### src/rtl/regbank_pkg.sv
// Shared definitions for the register bank: op field type and op encodings.
package regbank_pkg;

    typedef logic [2:0] op_t;

    localparam op_t OP_NOP  = 3'b000;
    localparam op_t OP_LOAD = 3'b001;
    localparam op_t OP_INC  = 3'b010;
    localparam op_t OP_DEC  = 3'b011;
    localparam op_t OP_CLR  = 3'b100;
    localparam op_t OP_SHL  = 3'b101;
    localparam op_t OP_SHR  = 3'b110;

endpackage

### src/rtl/reg_alu_unit.sv
// Combinational next-value / carry computation for one register of the bank.
// 'active' is high for every op that writes the register (not NOP or reserved).
module reg_alu_unit
    import regbank_pkg::*;
#(
    parameter int WIDTH = 8
) (
    input  op_t              op,
    input  logic [WIDTH-1:0] cur,
    input  logic [WIDTH-1:0] data_in,
    output logic [WIDTH-1:0] nxt,
    output logic             carry,
    output logic             active
);

    always_comb begin
        nxt    = cur;
        carry  = 1'b0;
        active = 1'b1;
        case (op)
            OP_LOAD: nxt = data_in;
            OP_INC:  {carry, nxt} = {1'b0, cur} + (WIDTH+1)'(1);
            OP_DEC: begin
                nxt   = cur - WIDTH'(1);
                carry = (cur == '0);
            end
            OP_CLR:  nxt = '0;
            OP_SHL: begin
                nxt   = {cur[WIDTH-2:0], 1'b0};
                carry = cur[WIDTH-1];
            end
            OP_SHR: begin
                nxt   = {1'b0, cur[WIDTH-1:1]};
                carry = cur[0];
            end
            default: active = 1'b0;
        endcase
    end

endmodule

### src/rtl/register_bank_bus.sv
// DEPTH x WIDTH register bank with one addressed op per cycle and a registered bus-out latch.
// Optional STATUS_FLAGS_EN adds registered zero_flag / carry_flag outputs.
module register_bank_bus
    import regbank_pkg::*;
#(
    parameter int WIDTH  = 8,
    parameter int DEPTH  = 4,
    parameter int ADDR_W = 2
) (
    input  logic              main_clock,
    input  logic              reset,
    input  op_t               op,
    input  logic [ADDR_W-1:0] wr_addr,
    input  logic [WIDTH-1:0]  data_in,
    input  logic [ADDR_W-1:0] rd_addr,
    input  logic              out_enable,
    output logic [WIDTH-1:0]  q,
    output logic [WIDTH-1:0]  bus_out,
    output logic              bus_valid
`ifdef STATUS_FLAGS_EN
    ,
    output logic              zero_flag,
    output logic              carry_flag
`endif
);

    logic [WIDTH-1:0] regs_q [DEPTH];
    logic [WIDTH-1:0] regs_d [DEPTH];
    logic [WIDTH-1:0] bus_out_q, bus_out_d;
    logic             bus_valid_q, bus_valid_d;

    logic [WIDTH-1:0] cur_val, rd_val, alu_nxt;
    logic             alu_carry, alu_active, wr_in_range, do_write;

    // Address decode: out-of-range addresses read as 0 and never match a write slot.
    always_comb begin
        cur_val     = '0;
        rd_val      = '0;
        wr_in_range = 1'b0;
        for (int i = 0; i < DEPTH; i++) begin
            if (wr_addr == ADDR_W'(i)) begin
                cur_val     = regs_q[i];
                wr_in_range = 1'b1;
            end
            if (rd_addr == ADDR_W'(i)) begin
                rd_val = regs_q[i];
            end
        end
    end

    reg_alu_unit #(.WIDTH(WIDTH)) u_alu (
        .op      (op),
        .cur     (cur_val),
        .data_in (data_in),
        .nxt     (alu_nxt),
        .carry   (alu_carry),
        .active  (alu_active)
    );

    assign do_write = alu_active & wr_in_range;

    always_comb begin
        for (int i = 0; i < DEPTH; i++) begin
            regs_d[i] = regs_q[i];
            if (do_write && (wr_addr == ADDR_W'(i))) begin
                regs_d[i] = alu_nxt;
            end
        end
    end

    // Capture samples the pre-edge register value, so a same-cycle write is not seen.
    always_comb begin
        bus_out_d   = out_enable ? rd_val : bus_out_q;
        bus_valid_d = out_enable;
    end

    always_ff @(posedge main_clock or posedge reset) begin
        if (reset) begin
            for (int i = 0; i < DEPTH; i++) begin
                regs_q[i] <= '0;
            end
            bus_out_q   <= '0;
            bus_valid_q <= 1'b0;
        end else begin
            for (int i = 0; i < DEPTH; i++) begin
                regs_q[i] <= regs_d[i];
            end
            bus_out_q   <= bus_out_d;
            bus_valid_q <= bus_valid_d;
        end
    end

    assign q         = rd_val;
    assign bus_out   = bus_out_q;
    assign bus_valid = bus_valid_q;

`ifdef STATUS_FLAGS_EN
    logic zero_flag_q, zero_flag_d;
    logic carry_flag_q, carry_flag_d;

    always_comb begin
        zero_flag_d  = zero_flag_q;
        carry_flag_d = carry_flag_q;
        if (do_write) begin
            zero_flag_d  = (alu_nxt == '0);
            carry_flag_d = alu_carry;
        end
    end

    always_ff @(posedge main_clock or posedge reset) begin
        if (reset) begin
            zero_flag_q  <= 1'b0;
            carry_flag_q <= 1'b0;
        end else begin
            zero_flag_q  <= zero_flag_d;
            carry_flag_q <= carry_flag_d;
        end
    end

    assign zero_flag  = zero_flag_q;
    assign carry_flag = carry_flag_q;
`else
    logic unused_carry;
    assign unused_carry = alu_carry;
`endif

endmodule

### config.mk
export PLATFORM = asap7
export DESIGN_NAME = register_bank_bus
export DESIGN_NICKNAME = d
export VERILOG_FILES = /design/src/rtl/regbank_pkg.sv /design/src/rtl/reg_alu_unit.sv /design/src/rtl/register_bank_bus.sv
export SDC_FILE = /design/constraint.sdc
export NUM_CORES = 1
export LEC_CHECK = 0
export BUFFER_PORTS_ARGS = -buffer_cell BUFx2_ASAP7_75t_R
export CAP_MARGIN = 20
export CELL_PAD_IN_SITES_DETAIL_PLACEMENT = 1
export CELL_PAD_IN_SITES_GLOBAL_PLACEMENT = 1
export CORE_MARGIN = 2
export CORE_UTILIZATION = 46
export CORNER = BC
export DETAILED_ROUTE_END_ITERATION = 8
export HOLD_SLACK_MARGIN = 12.0
export PLACE_DENSITY_LB_ADDON = 0.1
export SLEW_MARGIN = 40
export SYNTH_ARGS = -nofsm -noshare
export SYNTH_HDL_FRONTEND = slang
export SYNTH_SLANG_ARGS = --single-unit
### constraint.sdc
# times in ps, capacitances in fF
create_clock -name main_clock -period 510 [get_ports main_clock]
set_input_delay 25.5 -clock main_clock [delete_from_list [all_inputs] [get_ports main_clock]]
set_output_delay 25.5 -clock main_clock [all_outputs]
set_load 10 [all_outputs]
==> results of run 1 <==
[Yosys cell counts, drive strengths merged (3+ instances only)]
cell type,n
OA21,31
OR3,7
AND3,8
AO22,4
AND2,31
NAND2,49
OR4,3
AND4,6
AO21,23
NOR2,13
AOI21,12
INV,42
AO211,10
AOI22,6
BUF,19
XNOR2,8
AO32,9
OA211,14
OR2,5
DFFASRHQN,41
OAI21,3
[how the worst min path moves through the flow]
stage / slack (ps) / end
2_1_floorplan: 16 / bus_valid$_DFF_PP0_
3_3_place_gp: 28 / bus_valid$_DFF_PP0_
3_5_place_dp: 28 / bus_valid$_DFF_PP0_
4_1_cts: 16 / bus_valid$_DFF_PP0_
5_1_grt: 16 / bus_valid$_DFF_PP0_
6_report: 18 / bus_valid$_DFF_PP0_
[power by group through the flow]
| stage | Clock (µW) | Combinational [µW] | Sequential (µW) |
|---|---|---|---|
| after detailed placement | 0 | 223 | 176 |
| after floorplan | 0 | 197 | 171 |
| final | 75.0 | 224 | 173 |
| after CTS | 75.6 | 224 | 173 |
| after global routing | 79.6 | 233 | 175 |
| after global placement | 0 | 221 | 177 |
[worst register-to-register path: stages, from the launching register on]
cell         delay, ps
DFFASRHQNx1         55
AND2x2              22
AO211x2             22
NAND2x1             28
FAx1                34
XOR2x2              33
XNOR2x2             24
AO222x2             28
AO21x1              22
OA21x2              20
[registers in the layout, indices dropped and copies added, names as in the netlist]
name and cells:
regs_q 32, bus_valid 1, bus_out 8
[stage by stage]
stage                     setup WS, ps  area (µm²)
after global routing             212.6       52.52
after floorplan                  243.1       48.57
after detailed placement         193.7       51.44
after global placement           198.2       51.42
final                            221.5       52.52
after CTS                        221.2       52.52
[final cells by class]
cell class	instances	area, µm²	area share, %
inverters	42	1.925	3.665
well taps	72	2.100	3.998
multi-input cells	253	27.60	52.55
flip-flops and latches	41	15.54	29.59
clock inverters	2	0.1895	0.3609
clock buffers	6	0.5978	1.138
tie cells	41	1.793	3.415
repair buffers	38	2.770	5.275
[what timing repair did]
item | in CTS | in global routing
setup buffers | 0 | 0
hold endpoints to repair | 20 | 0
hold buffers | 4 | 0
[cells by family (layout without fill, tap and decap cells)]
| group | after synthesis | in the layout |
|---|---|---|
| AOI/OAI and AO/OA | 121 | 121 |
| xor gates and xnor gates | 9 | 9 |
| adders and majority gates | 1 | 1 |
| buffers and inverters | 61 | 88 |
| DFF | 41 | 41 |
| other | 1 | 41 |
| and+or+nand+nor | 122 | 122 |
[routing by layer]
metal,part of all wire (%),global-route usage (%)
M6,0,0
M2,39,15.09
M3,51,14.64
M4,7.1,1.522
M5,2.6,1.414
M7,0,0
==> results.cfg, run 1 <==
[timing]
hold_ws_ps = 17.61
fin_skew_ps = 5.120
setup_violations = 0
max_freq_ghz = 3.467
finalCritPeriodShare_pct = 56.56
rsz0062_at_grt = false
relSlewSlack_pct = 57.04
drv_slew = 0
hold_viol = 0
fin_crit_ps = 288.5
worst_pin_slew_ps = 137.5
setup_tns_ps = 0

[drt]
route.m3.wl_um = 562
num_vias = 3414
drt_iter0_markers = 157
viasPerCell = 6.897
drtAntennaViolNets = 0
m2Wirelength_um = 423
firstDrtPassIters = 3
wl_um = 1092
dr_wl_m4_um = 77
wl_per_cell_um = 2.206
drc = 0

[critical_path]
arrival_ps = 329
critPathSlowestCell = DFFASRHQNx1
path_class = reg2reg
crit_family = compound AO/OA/AOI/OAI gates
cp.depth = 9
r2r_start = regs_q[17]$_DFFE_PP0P_
start_kind = flip-flop
crit_path_max_fanout = 7
worstSetupEndpointType = flip-flop
crit_chain = AND2x2 > AO211x2 > NAND2x1 > FAx1 > XOR2x2 > XNOR2x2 > AO222x2 > AO21x1 > OA21x2
worstRegToRegCells = 9
rrSetupSlack_ps = 222
reg2reg_to = regs_q[26]$_DFFE_PP0P_
startpoint = regs_q[17]$_DFFE_PP0P_
cp.required_ps = 550
cpPeakStageDelay_ps = 55
critPathBufInv = 0
setup.worst_path.end = regs_q[26]$_DFFE_PP0P_

[global_route]
grt_max_degree = 42
grt_pass1_wl_um = 1728
grt_pass1_vias = 3254
track_usage_pct = 6.782
gr-total-overflow = 0

[synthesis]
synth_comb_area_leader = compound AO/OA/AOI/OAI gates
synth-compound-area-share_pct = 31.80
ys_types = 41
yosys.area_share.simple_pct = 23.51
synth_fa_ha_area_share_pct = 0.4360
synthTopCellsByArea = DFFASRHQNx1 33%, NAND2x1 9.0%, OA21x2 6.8%
synthCells = 356
yosysTopAreaCell = DFFASRHQNx1
synth_area_um2 = 46.82
synthFlopType = DFFASRHQNx1
synth.avg_cell_area_um2 = 0.1315
ys_seq_area_share_pct = 33.20
yosys_warnings = 1
synth_async_sr_flop_share_pct = 100.0
synth_top_area_share_pct = 33.20
synth_xor_area_share_pct = 3.208
ys_ff_latch = 41

[placed_design]
place_congestion = 0.5974
place_hpwl_um = 853.9
port_buffers = 34
placedCellCount = 483

[status]
status = finished, final reports clean

[clock_network]
clkSlewWorstSetupHoldPaths_ps = 33
tritoncts = done
ctsResizeCount = 0
htreeDepth = 2
cts.sinks = 41
cts_buffers = 5
clock_path_buffers = 2
cts_root_buffer = BUFx2
clkLatencyLatePin_ps = 43

[finish]
layout.nets = 441
antennaDiodeCount = 0
final_common_cell = NAND2x1
fin_cells = 495
mostFrequentLayoutCells = 48 x NAND2x1, 43 x BUFx2, 41 x DFFASRHQNx1, 41 x TIEHIx1, 38 x INVx1
utilization_pct = 54.08
final_layout_size_suffix_gt1_share_pct = 36.41
fillers = 723
area.growth.synth_to_final_pct = 12.18

[power]
p_switching_uw = 196.8
seq_power_share_pct = 36.6
p_leak_uw = 0.02678
power_uw = 471.4
swShare_pct = 41.74
power_frac_clock_pct = 15.9
power_density_nw_per_um2 = 8976
peakVddDrop_uv = 2341
comb_power_share_pct = 47.5
cellInternalPower_uw = 274.6

[floorplan]
die_area_um2 = 198.5
io_pins = 35
die_y_um = 14.09
die_x_um = 14.09
rows = 36
core-area_um2 = 97.10
start_util_pct = 48.21

[min_path]
hp-start = out_enable
hold_class = in2reg
min_path_cells = 4

[flow_run]
maxCapViolCount = 0
(Power assumes the default switching activity.)
==> run 2, diff against run 1 <==
CORE_UTILIZATION = 43   (was 46)
clock period = 235 ps   (was 510 ps; I/O delays follow)
==> results.cfg, run 2 (synthesis gave the netlist of run 1 again) <==
[status]
status = finished, violations left
violations = negative setup slack

[timing]
finalCritPeriodShare_pct = 102.1
rsz0062_at_grt = true
fin_crit_ps = 240.0
drv_slew = 0
hold_viol = 0
setup_tns_ps = -27.18
max_freq_ghz = 4.167
relSlewSlack_pct = 66.18
fin_skew_ps = 4.170
worst_pin_slew_ps = 108.2
layout_setup_ws_ps = -4.980
setup_violations = 8

[clock_network]
htreeDepth = 2
clkSlewWorstSetupHoldPaths_ps = 31
cts.sinks = 41
clkLatencyLatePin_ps = 42
cts_buffers = 5
cts_root_buffer = BUFx2
tritoncts = done
clock_path_buffers = 2

[finish]
antennaDiodeCount = 0
regMostFlops = regs_q
final_common_cell = BUFx3
design_area_um2 = 58.23
area.growth.synth_to_final_pct = 24.39
mostFrequentLayoutCells = 56 x BUFx3, 51 x BUFx2, 47 x NAND2x1
fin_cells = 564
layout.nets = 506
final_layout_size_suffix_gt1_share_pct = 45.29
largest_register_ffs = 32

[power]
swShare_pct = 40.95
p_leak_uw = 0.03128
peakVddDrop_uv = 4763
seq_power_share_pct = 33.2
power_density_nw_per_um2 = 18510
p_switching_uw = 441.4
power_frac_clock_pct = 12.8
comb_power_share_pct = 54.0
cellInternalPower_uw = 636.4

[drt]
drt_iter0_markers = 82
viasPerCell = 6.598
wl_um = 1167
drtAntennaViolNets = 0
wl_per_cell_um = 2.069
firstDrtPassIters = 4
route.m3.wl_um = 632
m2Wirelength_um = 433
dr_wl_m4_um = 68
drc = 0
num_vias = 3721

[critical_path]
arrival_ps = 283
start_kind = flip-flop
worstRegToRegCells = 9
worstSetupEndpointType = flip-flop
rrSetupSlack_ps = -5
crit_path_max_fanout = 4
r2r_start = regs_q[1]$_DFFE_PP0P_
cp.required_ps = 278
reg2reg_to = regs_q[2]$_DFFE_PP0P_
path_class = reg2reg

[placed_design]
place_congestion = 0.6176
place_hpwl_um = 930.3
placedCellCount = 540
placed_area_um2 = 56.35
port_buffers = 34

[floorplan]
core-area_um2 = 106.4
die_x_um = 14.43
rows = 38
start_util_pct = 44.01
die_y_um = 14.43
die_area_um2 = 208.3
io_pins = 35

[global_route]
grt_pass1_wl_um = 1845
gr-total-overflow = 0
grt_pass1_vias = 3665
track_usage_pct = 6.791
grt_max_degree = 42

[flow_run]
maxCapViolCount = 0

[min_path]
hold_class = in2async
## run 2: through the flow
step | total power [µW] | worst slack [ps] | utilization [%] | hold WS [ps]
after detailed placement | 934.2 | -5.894 | 52.97 | 13.89
after CTS | 1075 | -6.807 | 54.40 | 12.99
final | 1078 | -4.980 | 54.74 | 12.43
after global routing | 1115 | -8.342 | 54.74 | 13.34
after global placement | 928.2 | -4.150 | 52.97 | 13.75
after floorplan | 799.3 | -15.03 | - | 1.778
## run 2: area by class of cell
cell class              count  area (µm²)
flip-flops and latches     41       15.54
tie cells                  41       1.793
inverters                  42       1.910
clock buffers               6      0.4374
fillers                   829       48.14
well taps                  76       2.216
clock inverters             2      0.1750
repair buffers            103       8.471
multi-input cells         253       27.69
## run 2: how the worst max path moves through the flow
stage | from | endpoint | slack [ps]
2_1_floorplan | regs_q[17]$_DFFE_PP0P_ | regs_q[26]$_DFFE_PP0P_ | -15
3_3_place_gp | regs_q[1]$_DFFE_PP0P_ | regs_q[26]$_DFFE_PP0P_ | -4
3_5_place_dp | regs_q[1]$_DFFE_PP0P_ | regs_q[26]$_DFFE_PP0P_ | -6
4_1_cts | regs_q[16]$_DFFE_PP0P_ | regs_q[2]$_DFFE_PP0P_ | -7
5_1_grt | regs_q[0]$_DFFE_PP0P_ | regs_q[18]$_DFFE_PP0P_ | -8
6_report | regs_q[1]$_DFFE_PP0P_ | regs_q[2]$_DFFE_PP0P_ | -5
## run 2: metal layers
metal	track usage [%]	vias up
M1	-	1438
M2	14.16	2088
M3	15.54	158
M4	1.382	35
M5	1.529	2
M6	0	0
M7	0	-
## run 2: critical path: stages (launching register included)
cell and delay (ps):
DFFASRHQNx1 47, AND2x2 16, AO211x2 21, NAND2x2 9, FAx1 26, XOR2x2 32
XNOR2x2 24, AO222x2 27, AO21x2 21, OA21x2 18
## run 2: timing repair
item	CTS	global route
hold endpoints to repair	63	0
pin swaps	8	6
hold buffers	11	0
setup endpoints to repair	8	13
setup buffers	1	4
resized for setup	1	1
## run 2: power groups by stage
stage	Clock [µW]	Sequential, µW	Combinational [µW]
2_1_floorplan	0	371	428
3_3_place_gp	0	366	562
3_5_place_dp	0	368	567
4_1_cts	139	360	575
5_1_grt	146	362	606
6_report	137	358	582
